===== src/rtl/fifo_monitor_if.sv =====
// Status and strobe bundle between the transaction-layer FIFOs, the
// flow-control controller and the FIFO occupancy monitor.
interface fifo_monitor_if #(
  parameter int CNT_W = 3
);
  logic [4:0]         push;
  logic [4:0]         pop;
  logic               clear_errors;
  logic [1:0]         Umbrales_MFs_internos;
  logic [1:0]         Umbrales_VCs_internos;
  logic [1:0]         Umbrales_Ds_internos;
  logic [4:0]         FIFO_empties;
  logic [4:0]         FIFO_errors;
  logic [4:0]         overflow_flags;
  logic [4:0]         almost_empty;
  logic [4:0]         almost_full;
  logic [5*CNT_W-1:0] occupancy;

  modport master (
    output push, pop, clear_errors,
           Umbrales_MFs_internos, Umbrales_VCs_internos, Umbrales_Ds_internos,
    input  FIFO_empties, FIFO_errors, overflow_flags,
           almost_empty, almost_full, occupancy
  );

  modport slave (
    input  push, pop, clear_errors,
           Umbrales_MFs_internos, Umbrales_VCs_internos, Umbrales_Ds_internos,
    output FIFO_empties, FIFO_errors, overflow_flags,
           almost_empty, almost_full, occupancy
  );
endinterface


===== src/rtl/fifo_monitor.sv =====
// Occupancy tracker for the five transaction-layer FIFOs (MF, VC0, VC1, D0, D1).
// Counts follow push/pop strobes, over/underflow is latched as sticky status,
// and registered controller thresholds become almost-empty/almost-full flags.
module fifo_monitor #(
  parameter int DEPTH = 4,
  parameter int CNT_W = 3
) (
  input logic          clk,
  input logic          reset,
  fifo_monitor_if.slave mon
);

  localparam logic [CNT_W-1:0] DEPTH_C = CNT_W'(DEPTH);

  logic [CNT_W-1:0] cnt_q [5];
  logic [CNT_W-1:0] cnt_d [5];
  logic [4:0]       err_q;
  logic [4:0]       ovf_q;
  logic [4:0]       set_ovf;
  logic [4:0]       set_unf;
  logic [1:0]       thr_mf_q;
  logic [1:0]       thr_vc_q;
  logic [1:0]       thr_d_q;
  logic [1:0]       thr [5];

  // Next count and error events per FIFO from its push/pop pair.
  always_comb begin
    set_ovf = '0;
    set_unf = '0;
    for (int i = 0; i < 5; i++) begin
      cnt_d[i] = cnt_q[i];
      unique case ({mon.push[i], mon.pop[i]})
        2'b10: begin
          if (cnt_q[i] == DEPTH_C) set_ovf[i] = 1'b1;
          else                     cnt_d[i] = cnt_q[i] + 1'b1;
        end
        2'b01: begin
          if (cnt_q[i] == '0) set_unf[i] = 1'b1;
          else                cnt_d[i] = cnt_q[i] - 1'b1;
        end
        2'b11: begin
          // An empty FIFO cannot serve the pop, but the push still lands.
          if (cnt_q[i] == '0) begin
            set_unf[i] = 1'b1;
            cnt_d[i]   = CNT_W'(1);
          end
        end
        default: cnt_d[i] = cnt_q[i];
      endcase
    end
  end

  // Counts, sticky flags and threshold copies; a new event beats clear_errors.
  always_ff @(posedge clk) begin
    if (reset) begin
      for (int i = 0; i < 5; i++) cnt_q[i] <= '0;
      err_q    <= '0;
      ovf_q    <= '0;
      thr_mf_q <= '0;
      thr_vc_q <= '0;
      thr_d_q  <= '0;
    end else begin
      for (int i = 0; i < 5; i++) cnt_q[i] <= cnt_d[i];
      if (mon.clear_errors) begin
        err_q <= set_ovf | set_unf;
        ovf_q <= set_ovf;
      end else begin
        err_q <= err_q | set_ovf | set_unf;
        ovf_q <= ovf_q | set_ovf;
      end
      thr_mf_q <= mon.Umbrales_MFs_internos;
      thr_vc_q <= mon.Umbrales_VCs_internos;
      thr_d_q  <= mon.Umbrales_Ds_internos;
    end
  end

  // Status outputs straight from registered counts and thresholds.
  always_comb begin
    thr[0] = thr_mf_q;
    thr[1] = thr_vc_q;
    thr[2] = thr_vc_q;
    thr[3] = thr_d_q;
    thr[4] = thr_d_q;
    mon.FIFO_empties   = '0;
    mon.almost_empty   = '0;
    mon.almost_full    = '0;
    mon.occupancy      = '0;
    mon.FIFO_errors    = err_q;
    mon.overflow_flags = ovf_q;
    for (int i = 0; i < 5; i++) begin
      mon.FIFO_empties[i]            = (cnt_q[i] == '0);
      mon.almost_empty[i]            = (cnt_q[i] <= CNT_W'(thr[i]));
      mon.almost_full[i]             = (cnt_q[i] >= (DEPTH_C - CNT_W'(thr[i])));
      mon.occupancy[i*CNT_W +: CNT_W] = cnt_q[i];
    end
  end

endmodule


===== src/flat_wrapper.sv =====
// flat-port wrapper written by rule: the top's interface ports become plain ports
module fifo_monitor_flat 
#(
  parameter int DEPTH = 4,
  parameter int CNT_W = 3
)
  (clk, reset, mon_push, mon_pop, mon_clear_errors, mon_Umbrales_MFs_internos, mon_Umbrales_VCs_internos, mon_Umbrales_Ds_internos, mon_FIFO_empties, mon_FIFO_errors, mon_overflow_flags, mon_almost_empty, mon_almost_full, mon_occupancy);
  fifo_monitor_if #(.CNT_W(CNT_W)) mon_i ();
  input logic clk;
  input logic reset;
  input wire logic [$bits(mon_i.push)-1:0] mon_push;
  input wire logic [$bits(mon_i.pop)-1:0] mon_pop;
  input wire logic [$bits(mon_i.clear_errors)-1:0] mon_clear_errors;
  input wire logic [$bits(mon_i.Umbrales_MFs_internos)-1:0] mon_Umbrales_MFs_internos;
  input wire logic [$bits(mon_i.Umbrales_VCs_internos)-1:0] mon_Umbrales_VCs_internos;
  input wire logic [$bits(mon_i.Umbrales_Ds_internos)-1:0] mon_Umbrales_Ds_internos;
  output wire logic [$bits(mon_i.FIFO_empties)-1:0] mon_FIFO_empties;
  output wire logic [$bits(mon_i.FIFO_errors)-1:0] mon_FIFO_errors;
  output wire logic [$bits(mon_i.overflow_flags)-1:0] mon_overflow_flags;
  output wire logic [$bits(mon_i.almost_empty)-1:0] mon_almost_empty;
  output wire logic [$bits(mon_i.almost_full)-1:0] mon_almost_full;
  output wire logic [$bits(mon_i.occupancy)-1:0] mon_occupancy;
  assign mon_i.push = mon_push;
  assign mon_i.pop = mon_pop;
  assign mon_i.clear_errors = mon_clear_errors;
  assign mon_i.Umbrales_MFs_internos = mon_Umbrales_MFs_internos;
  assign mon_i.Umbrales_VCs_internos = mon_Umbrales_VCs_internos;
  assign mon_i.Umbrales_Ds_internos = mon_Umbrales_Ds_internos;
  assign mon_FIFO_empties = mon_i.FIFO_empties;
  assign mon_FIFO_errors = mon_i.FIFO_errors;
  assign mon_overflow_flags = mon_i.overflow_flags;
  assign mon_almost_empty = mon_i.almost_empty;
  assign mon_almost_full = mon_i.almost_full;
  assign mon_occupancy = mon_i.occupancy;
  fifo_monitor #(.DEPTH(DEPTH), .CNT_W(CNT_W)) u_core (.clk(clk), .reset(reset), .mon(mon_i));
endmodule

===== config.mk =====
export PLATFORM = ihp-sg13g2
export DESIGN_NAME = fifo_monitor_flat
export DESIGN_NICKNAME = d
export VERILOG_FILES = /design/src/rtl/fifo_monitor_if.sv /design/src/rtl/fifo_monitor.sv /design/src/flat_wrapper.sv
export SDC_FILE = /design/constraint.sdc
export NUM_CORES = 1
export LEC_CHECK = 0
export BUFFER_PORTS_ARGS = -buffer_cell sg13g2_buf_2
export CORE_ASPECT_RATIO = 1.1
export CORE_MARGIN = 35
export CORE_UTILIZATION = 45
export DETAILED_ROUTE_END_ITERATION = 12
export PLACE_DENSITY = 0.68
export REMOVE_ABC_BUFFERS = 1
export SETUP_SLACK_MARGIN = 0.05
export SKIP_CTS_REPAIR_TIMING = 1
export SLEW_MARGIN = 20
export SYNTH_ARGS = -nofsm -noshare
export SYNTH_HDL_FRONTEND = slang
export SYNTH_SLANG_ARGS = --single-unit

===== constraint.sdc =====
create_clock -name clk -period 1.04 [get_ports clk]
set_input_delay 0.208 -clock clk [delete_from_list [all_inputs] [get_ports clk]]
set_output_delay 0.208 -clock clk [all_outputs]
set_load 0.01 [all_outputs]

Yosys cells after proc, flatten, opt, wreduce, memory -nomap -nowiden
Memories as Yosys holds them, arrays and structs flattened.
Cells that the tools add are included.
{ "totals": {"out_inout_bits": 40, "wordCells": 118, "inputBits": 19, "mem_bits_rw": 15, "register_bits": 16, "n_memories": 1} }
{ "classes": {"n_addsub": 13, "bitwise_logic": 9, "n_reduce_logical": 10, "muxes": 50, "order_cmp": 10, "n_eq_ne": 20} }
{ "mem_list": {"columns": ["name", "words", "word_bits", "rd", "rd_clocked_by_memory_dff", "write_ports", "line_no", "rtl"], "rows": [
  ["u_core.cnt_q", 5, 3, 5, 0, 5, "fifo_monitor.sv:15", "logic [CNT_W-1:0] cnt_q [5];"]
]} }
{ "op_table": {"columns": ["cell", "n"], "rows": [
  ["3-bit 2-to-1 mux", 20],
  ["3-bit case mux with 3 select lines", 5],
  ["1-bit 2-to-1 mux", 23],
  ["2-bit == test, second input constant", 10],
  ["5-bit OR", 4],
  ["3-bit by 1-bit adder with 3-bit output, second input constant", 5],
  ["3-bit == test, second input constant", 5],
  ["3-bit greater-or-equal comparator", 5],
  ["3-bit by 2-bit less-or-equal comparator with 1-bit output", 5],
  ["3-bit logical NOT", 5],
  ["3-bit by 1-bit subtractor with 3-bit output, second input constant", 5],
  ["2-bit by 1-bit == test with 1-bit output, second input constant", 5],
  ["5-bit 2-to-1 mux", 2],
  ["2-bit OR reduction", 5],
  ["3-bit by 2-bit subtractor with 3-bit output, first input constant", 3],
  ["1-bit OR", 5]
]} }

Depth between registers and ports, before layout
Gate-level depths: netlist of the first run.
{ "depth": {"ltp_word": 6, "ltp_mapped": 5, "mapped_depth_nobuf": 4} }

Least setup slack after synthesis of the first run
No wires, ideal clock.
{ "synth_timing": {"path_type": "flip-flop to output port", "from": "mem u_core.cnt_q[1][1], in the netlist u_core.cnt_q[0][4]", "to": "out mon_almost_empty[1]", "t_arrival_ps": 578, "required_ps": 832, "setup_slack_ps": 254, "path_stages_with_launch": 4, "cell_sequence": "dfrbpq_1 -> inv_1 -> o21ai_1 -> a21oi_1"} }
{ "synth_lines": {"columns": ["element", "line_no", "rtl"], "rows": [
  ["from (decl)", "fifo_monitor.sv:15", null],
  ["to (decl)", "flat_wrapper.sv:20", "output wire logic [$bits(mon_i.almost_empty)-1:0] mon_almost_empty;"]
]} }

Worst setup path after layout of the first run
{ "layout_timing": {"from": "reg u_core.thr_d_q[0]", "to": "out mon_almost_full[3]"} }
{ "layout_via": {"elab_chain_cells": 2} }
{ "layout_lines": {"columns": ["element", "line_no", "rtl"], "rows": [
  ["from (decl)", "fifo_monitor.sv:23", "logic [1:0] thr_d_q;"],
  ["from (signal assigned)", "fifo_monitor.sv:73", "thr_d_q <= mon.Umbrales_Ds_internos;"],
  ["3-bit by 2-bit subtractor with 3-bit output", "fifo_monitor.sv:93", "mon.almost_full[i] = (cnt_q[i] >= (DEPTH_C - CNT_W'(thr[i])));"],
  ["3-bit greater-or-equal comparator", "fifo_monitor.sv:93", null],
  ["to (decl)", "flat_wrapper.sv:21", "output wire logic [$bits(mon_i.almost_full)-1:0] mon_almost_full;"]
]} }
No other way between the ends.

==> results of run 1 <==
worst max-delay path: cells and delay by family, from the launching register on:
family | cells | cell delay, ps
compound gates | 1 | 80
simple gates | 2 | 170
flops | 1 | 210
buf+inv | 2 | 180
worst min path at each step:
stage          depth (start not counted)  slack (ps)                                       to                                     from
2_1_floorplan                          1         260         u_core.cnt_q[0][10]$_SDFFE_PP0P_                                    reset
3_3_place_gp                           2         290  u_core.mon.overflow_flags[4]$_SDFF_PP0_  u_core.mon.overflow_flags[4]$_SDFF_PP0_
3_5_place_dp                           2         300  u_core.mon.overflow_flags[2]$_SDFF_PP0_  u_core.mon.overflow_flags[2]$_SDFF_PP0_
4_1_cts                                2         130             u_core.thr_d_q[0]$_SDFF_PP0_              mon_Umbrales_Ds_internos[0]
5_1_grt                                2         110            u_core.thr_vc_q[1]$_SDFF_PP0_             mon_Umbrales_VCs_internos[1]
6_report                               2         140            u_core.thr_vc_q[1]$_SDFF_PP0_             mon_Umbrales_VCs_internos[1]
power by group through the flow:
| stage | Combinational, mW | Sequential (mW) | Clock [mW] |
|---|---|---|---|
| 4_1_cts | 0.347 | 1.71 | 0.631 |
| 3_3_place_gp | 0.341 | 1.72 | 0 |
| 6_report | 0.393 | 1.71 | 0.607 |
| 3_5_place_dp | 0.346 | 1.72 | 0 |
| 5_1_grt | 0.434 | 1.72 | 0.676 |
| 2_1_floorplan | 0.162 | 1.73 | 0 |
cell type report:
| type | count | area [sq um] | share of cell area (%) |
|---|---|---|---|
| Tie cell | 31 | 225.0 | 4.747 |
| Timing Repair Buffer | 95 | 936.2 | 19.75 |
| Multi-Input combinational cell | 181 | 1813 | 38.25 |
| Clock buffer | 9 | 130.6 | 2.757 |
| Inverter | 11 | 83.46 | 1.761 |
| Sequential cell | 31 | 1546 | 32.62 |
| Clock inverter | 1 | 5.443 | 0.1149 |
metrics by stage:
| step | hold slack (ps) | cells | area [sq um] | setup TNS [ps] |
|---|---|---|---|---|
| after floorplan | 257.9 | 254 | 3616 | 0 |
| after global placement | 291.1 | 333 | 4329 | 0 |
| after detailed placement | 297.4 | 333 | 4329 | 0 |
| after CTS | 125.8 | 343 | 4465 | -152.9 |
| after global routing | 112.1 | 359 | 4739 | -250.4 |
| final | 137.0 | 359 | 4739 | -27.25 |
routing by layer:
metal	part of all wire [%]	track usage [%]	wire length, um	vias up
Metal3	37	5.859	3188	37
Metal5	0	0	0	-
Metal2	61	12.10	5233	861
Metal4	1.9	0	160	0
Metal1	-	-	-	1060
kinds of logic after synthesis:
kind of cell	Yosys count	share of synthesized area, %
other	1	0.1971
and+or+nand+nor	102	27.79
AOI/OAI and AO/OA	74	19.45
xor gates and xnor gates	5	1.971
DFF	31	41.24
buffers and inverters	23	9.361
flip-flops by register name, summed over array words and instances (netlist names):
register and flops:
u_core.cnt_q 15, u_core.mon.FIFO_errors 5, u_core.mon.overflow_flags 5, u_core.thr_d_q 2, u_core.thr_mf_q 2, u_core.thr_vc_q 2
layout by cell type, fill, tap and decap left out, types with 12 or more instances in the layout:
master and n:
buf_2 64, a21oi_1 33, tiehi 31, o21ai_1 26, buf_1 21, nand2_1 16, nor2b_1 16, dfrbpq_1 16
nand2b_1 15, buf_4 15, dfrbpq_2 15, nand3_1 12
synthesized netlist by cell type:
master    instances
a21oi_1          33
a21oi_2           5
a22oi_1          10
buf_1             3
buf_16            4
buf_4             4
buf_8             1
dfrbpq_1         31
inv_1            11
nand2_1          16
nand2b_1         15
nand2b_2          4
nand3_1          12
nand3b_1          8
nor2_1            9
nor2b_1          16
nor2b_2           1
nor3_1            5
nor3_2            5
nor4_1            1
nor4_2            4
o21ai_1          26
or2_1             6
tiehi             1
xnor2_1           5
==> impl_metrics.toml, run 1 <==
[run_status]
status = "complete, but fails checks"
violations = "setup timing"

[critical_path]
r2r_start = "u_core.cnt_q[0][0]$_SDFFE_PP0P_"
cp_max_fo = 4
rr_worst_depth = 6
ff2ff_setup_slack_ps = 170
start_kind = "flop"
cp.arrival_ps = 860
setup.worst_path.class = "flop to primary output"
end_kind = "primary output"
required_ps = 830
cp_slowest_cell = "dfrbpq_2"
critPathMaxStageDelay_ps = 210
crit_start = "u_core.thr_d_q[0]$_SDFF_PP0_"
endpoint = "mon_almost_full[3]"
timing.rr.end = "u_core.cnt_q[0][1]$_SDFFE_PP0P_"
path_cells = "buf_1 -> nand3_1 -> a21oi_1 -> or2_1 -> buf_2"

[synth]
synthCells = 236
yosysWarnings = 2
post-synth-top-area-cell = "dfrbpq_1"
ys_ff_latch = 31
synth_top_area_share_pct = 41.24
synth_area_leaders = "dfrbpq_1, a21oi_1, o21ai_1"
ys_seq_area_share_pct = 41.24
syn_avg_cell_area_sq_um = 15.61
syn_area_sq_um = 3683
synth_cell_types = 25

[clock_network]
insertion_delay_ps = 220
cts_root_buffer = "buf_4"
clock_sinks = 31
clk_pin_slew_worst_paths_ps = 40
h-tree-depth = 3
cts_buffer_depth = 2
cts_tree = "built"
cts_buffers = 9

[routing]
routed_wl_um = 8581
drc = 0
ant_nets = 0
wire_per_inst_um = 23.90
viasPerCell = 5.454
drt_iter0_drc = 94
first_pass_iters = 4
vias = 1958

[timing]
rsz0062_at_grt = "true"
setup_slack_ps = -27.25
worstMarginPinSlew_ps = 174.4
fin_crit_sh_pct = 102.6
drv_fanout = 0
slew_headroom_pct = 93.04
setup_violations = 1
layout_min_cycle_time_ps = 1067
clock.fmax_ghz = 0.9370
finalHoldViolCount = 0
fin_worst_skew_ps = 4.774
drv_slew = 0

[floorplan]
fp.dieW_um = 156.3
start_util_pct = 47.25
io_pins = 59
tap_cells = 0
die-area_sq_um = 25760
core_sq_um = 7795
die_h_um = 164.9
row_count = 24

[power]
p_switching_mw = 0.5216
leakage_nw = 212.3
pwr_density_cell_nw_per_um2 = 572.7
clkPwrFrac_pct = 22.4
power_mw = 2.714
intPower_mw = 2.192
power_frac_seq_pct = 63.1
peakVddDrop_v = 0.009649
sw_frac_of_total_pct = 19.22
combPwrFrac_pct = 14.5

[place]
dpl.hpwl_um = 6703
globalplace.congestion = 0.5159
numPortBuffers = 58
pre_cts_ws_ps = 188.0

[global_route]
grt_first_pass_wirelength_um = 12230
antenna_found_initial = 0
grt_pass1_vias = 1848
grt_usage_pct = 4.311
gr-total-overflow = 0
grt_max_degree = 9

[layout]
n_fill_cell = 461
final_nets = 379
diodes = 0
drive_above_1_share_pct = 33.98
final_util_pct = 60.80
area_delta_synth_final_pct = 28.67

[min_path]
hp-class = "primary input to flop"

[run]
maxCapViolCount = 0
Power figures use the tool's default switching activity.
==> run 2, diff against run 1 <==
--- a/config.mk
+++ b/config.mk
@@ -5,13 +5,13 @@
 export SDC_FILE = /design/constraint.sdc
 export NUM_CORES = 1
 export LEC_CHECK = 0
+export ABC_AREA = 0
 export BUFFER_PORTS_ARGS = -buffer_cell sg13g2_buf_2
 export CORE_ASPECT_RATIO = 1.1
 export CORE_MARGIN = 35
 export CORE_UTILIZATION = 45
 export DETAILED_ROUTE_END_ITERATION = 12
 export PLACE_DENSITY = 0.68
-export REMOVE_ABC_BUFFERS = 1
 export SETUP_SLACK_MARGIN = 0.05
 export SKIP_CTS_REPAIR_TIMING = 1
 export SLEW_MARGIN = 20
==> impl_metrics.toml, run 2 (synthesis gave the netlist of run 1 again) <==
[place]
dpl.hpwl_um = 6658
globalplace.congestion = 0.5453
pre_cts_ws_ps = 177.9
place_area_sq_um = 4327
numPortBuffers = 58

[clock_network]
cts_buffer_depth = 2
insertion_delay_ps = 220
h-tree-depth = 3
clock_sinks = 31
cts_buffers = 9
cts_root_buffer = "buf_4"
clk_pin_slew_worst_paths_ps = 40
cts_tree = "built"

[critical_path]
ff2ff_setup_slack_ps = 140
cp_max_fo = 5
crit_start = "u_core.thr_d_q[0]$_SDFF_PP0_"
timing.rr.end = "u_core.mon.overflow_flags[3]$_SDFF_PP0_"
setup.worst_path.class = "flop to primary output"
required_ps = 830
r2r_start = "u_core.cnt_q[0][9]$_SDFFE_PP0P_"
start_kind = "flop"
end_kind = "primary output"
cp.arrival_ps = 830
rr_worst_depth = 5

[timing]
finalHoldViolCount = 0
drv_slew = 0
worstMarginPinSlew_ps = 142.9
fin_worst_skew_ps = 5.199
slew_headroom_pct = 94.30
layout_min_cycle_time_ps = 1041
rsz0062_at_grt = "true"
fin_crit_sh_pct = 100.1
clock.fmax_ghz = 0.9603
finalSetupTns_ps = -1.367
setup_violations = 1
drv_fanout = 0
setup_slack_ps = -1.367

[floorplan]
io_pins = 59
tap_cells = 0
start_util_pct = 47.25
fp.dieW_um = 156.3
die-area_sq_um = 25760
core_sq_um = 7795
die_h_um = 164.9
row_count = 24

[global_route]
antenna_found_initial = 0
gr-total-overflow = 0
grt_max_degree = 9
grt_usage_pct = 4.288
grt_pass1_vias = 1912
grt_first_pass_wirelength_um = 12100

[layout]
mostFrequentLayoutCells = "buf_2, a21oi_1, buf_1, tiehi, o21ai_1"
diodes = 0
n_fill_cell = 461
final_area_sq_um = 4723
layout_commonest_cell = "buf_2"
final_util_pct = 60.59
seqCellArea_sq_um = 1553
registers.top_by_ff_count = "u_core.cnt_q"
largest_reg_flops = 15
drive_above_1_share_pct = 34.15
final_nets = 386
area_delta_synth_final_pct = 28.23
multi_input_area_sq_um = 1823

[routing]
drc = 0
dr_wl_metal3_um = 3786
viasPerCell = 5.355
wire_per_inst_um = 23.33
ant_nets = 0
vias = 1960
routed_wl_um = 8537
drt_iter0_drc = 100
wl_metal4_um = 109
first_pass_iters = 4
drt-metal2-wl_um = 4642

[min_path]
hold_path.startpoint = "mon_Umbrales_VCs_internos[0]"
hold_depth = 2
hp-class = "primary input to flop"
whs_endpoint = "u_core.thr_vc_q[0]$_SDFF_PP0_"

[power]
peakVddDrop_v = 0.005941
leakage_nw = 209.4
pwr_density_cell_nw_per_um2 = 569.6
power_mw = 2.690

[run]
maxCapViolCount = 0

[run_status]
status = "complete, but fails checks"
violations = "setup timing"
run 2: cell types whose count changed in the layout (fill, tap and decap cells not counted), moves of 2 or more:
cell | previous run | this run
dfrbpq_1 | 16 | 12
a21oi_2 | 5 | 7
buf_1 | 21 | 31
dfrbpq_2 | 15 | 19
buf_2 | 64 | 66
buf_8 | 3 | 1
buf_4 | 15 | 13
a21oi_1 | 33 | 31
run 2: worst max path at each step:
stage                                             endpoint  slack [ps]
after floorplan                        mon_almost_empty[1]         250
after global placement    u_core.cnt_q[0][10]$_SDFFE_PP0P_         210
after detailed placement               mon_almost_empty[2]         180
after CTS                              mon_almost_empty[2]         -80
after global routing                   mon_almost_empty[3]         -80
final                                  mon_almost_empty[3]          -1
run 2: critical path: stages, from the launching register on:
cell and delay (ps):
dfrbpq_2 200, nand2b_1 110, o21ai_1 110, a21oi_1 90, buf_2 100
run 2: final cells by class:
cell class              count  area share [%]
multi-input cells         181           38.61
flip-flops and latches     31           32.89
repair buffers            102           19.17
tie cells                  31           4.764
clock buffers               9           2.766
inverters                  11           1.690
clock inverters             1          0.1153
run 2: stage by stage:
step	hold slack (ps)	cells
floorplan	265.8	266
global placement	292.7	337
detailed placement	298.6	337
CTS	126.4	347
global route	110.3	366
finish	136.5	366
run 2: per-layer routing:
metal / share of wire (%) / global-route usage [%] / vias to the layer above
Metal5: 0 / 0 / -
Metal4: 1.3 / 0 / 0
Metal3: 44 / 7.146 / 24
Metal2: 54 / 10.34 / 859
Metal1: - / - / 1077
run 2: power by group:
group	switching (mW)	internal, mW
clock network	0.278	0.318
registers	0.0355	1.68
logic	0.197	0.180
==> run 3, diff against run 2 <==
--- a/config.mk
+++ b/config.mk
@@ -7,11 +7,13 @@
 export LEC_CHECK = 0
 export ABC_AREA = 0
 export BUFFER_PORTS_ARGS = -buffer_cell sg13g2_buf_2
+export CELL_PAD_IN_SITES_DETAIL_PLACEMENT = 0
+export CELL_PAD_IN_SITES_GLOBAL_PLACEMENT = 1
 export CORE_ASPECT_RATIO = 1.1
 export CORE_MARGIN = 35
-export CORE_UTILIZATION = 45
+export CORE_UTILIZATION = 42
 export DETAILED_ROUTE_END_ITERATION = 12
-export PLACE_DENSITY = 0.68
+export PLACE_DENSITY = 0.8
 export SETUP_SLACK_MARGIN = 0.05
 export SKIP_CTS_REPAIR_TIMING = 1
 export SLEW_MARGIN = 20
==> impl_metrics.toml, run 3 (synthesis gave the netlist of run 1 again) <==
[layout]
drive_above_1_share_pct = 32.63
final_nets = 397
largest_reg_flops = 15
area_delta_synth_final_pct = 31.67
registers.top_by_ff_count = "u_core.cnt_q"
mostFrequentLayoutCells = "buf_2, buf_1, a21oi_1"
final_area_sq_um = 4850
layout_commonest_cell = "buf_2"
diodes = 0
n_fill_cell = 477
instances_no_fill = 377

[floorplan]
die_h_um = 168.2
start_util_pct = 43.89
core_sq_um = 8392
row_count = 25
die-area_sq_um = 26800
tap_cells = 0
fp.dieW_um = 159.3
io_pins = 59

[run_status]
status = "completed"

[routing]
vias = 2036
viasPerCell = 5.401
drt_iter0_drc = 119
ant_nets = 0
wire_per_inst_um = 22.60
first_pass_iters = 4
drc = 0
routed_wl_um = 8520

[global_route]
grt_usage_pct = 4.047
grt_first_pass_wirelength_um = 12260
gr-total-overflow = 0
grt_max_degree = 9
grt_pass1_vias = 1960
antenna_found_initial = 0

[timing]
finalHoldViolCount = 0
setup_violations = 0
fin_hold_ws_ps = 134.6
fin_worst_skew_ps = 4.097
fin_crit_sh_pct = 96.39
clock.fmax_ghz = 0.9975
finalSetupTns_ps = 0
drv_fanout = 0
slew_headroom_pct = 93.72
worstMarginPinSlew_ps = 157.5
layout_min_cycle_time_ps = 1002
rsz0062_at_grt = "true"
drv_slew = 0

[clock_network]
h-tree-depth = 3
cts_buffers = 9
clock_sinks = 31
clk_pin_slew_worst_paths_ps = 40
cts_buffer_depth = 2
insertion_delay_ps = 220
cts_root_buffer = "buf_4"
cts_tree = "built"

[critical_path]
required_ps = 830
cp.arrival_ps = 790
start_kind = "flop"
cp_top_family = "flip-flops"
end_kind = "primary output"
setup.worst_path.class = "flop to primary output"
critPathMaxStageDelay_ps = 200
path_buf_inv = 1
path_cells = "nand2b_1 -> o21ai_1 -> a21oi_1 -> buf_2"
cp_max_fo = 5
cp_slowest_cell = "dfrbpq_2"

[place]
dpl.hpwl_um = 6426
place_area_sq_um = 4300
numPortBuffers = 58
dp_cells = 333
globalplace.congestion = 0.5184

[power]
power_mw = 2.707
pwr_density_cell_nw_per_um2 = 558.2
peakVddDrop_v = 0.008606
leakage_nw = 247.7

[run]
maxCapViolCount = 0

[min_path]
hp-class = "primary input to flop"
[run 3: cell types whose count changed in the layout (fill, tap and decap cells not counted), sizes merged]
cell,change
buf,+11
[run 3: layer usage]
layer	wire length [um]	GRT usage, %	vias up
Metal1	-	-	1098
Metal2	4456	9.229	901
Metal3	3918	7.163	37
Metal4	145	0	0
Metal5	0	0	-
[run 3: power breakdown]
group,switching [mW],internal [mW],total [mW]
combinational,0.196,0.194,0.390
sequential,0.0392,1.68,1.72
clock,0.279,0.318,0.597
total,0.514,2.19,2.71
[run 3: worst reg2reg max path: cells and delay by family, from the launching register on]
family	cells	stage delay (ps)
buffers and inverters	1	110
flip-flops	1	220
AND/OR/NAND/NOR	3	380
[run 3: path summary, 6_finish.rpt]
kind	start	endpoint	slack (ps)	depth (start not counted)
setup / recovery	u_core.thr_d_q[0]$_SDFF_PP0_	mon_almost_empty[3]	40	4
hold / removal	mon_Umbrales_Ds_internos[1]	u_core.thr_d_q[1]$_SDFF_PP0_	130	2
setup reg to reg	u_core.cnt_q[0][12]$_SDFFE_PP0P_	u_core.cnt_q[0][14]$_SDFFE_PP0P_	210	4
hold reg to reg	u_core.mon.overflow_flags[2]$_SDFF_PP0_	u_core.mon.overflow_flags[2]$_SDFF_PP0_	310	2
[run 3: stage by stage]
stage	utilization (%)	setup WS (ps)
floorplan	-	253.8
global placement	51.24	198.9
detailed placement	51.24	187.5
CTS	52.86	-20.50
global route	57.79	-36.71
finish	57.79	37.51
[run 3: cell type report]
type                            count  area (sq um)  share of cell area, %
Clock buffer                        9         130.6                  2.694
Multi-Input combinational cell    181          1816                  37.45
Sequential cell                    31          1550                  31.95
Clock inverter                      1         5.443                 0.1122
Timing Repair Buffer              113          1043                  21.51
Tie cell                           31         225.0                  4.639
Inverter                           11         79.83                  1.646
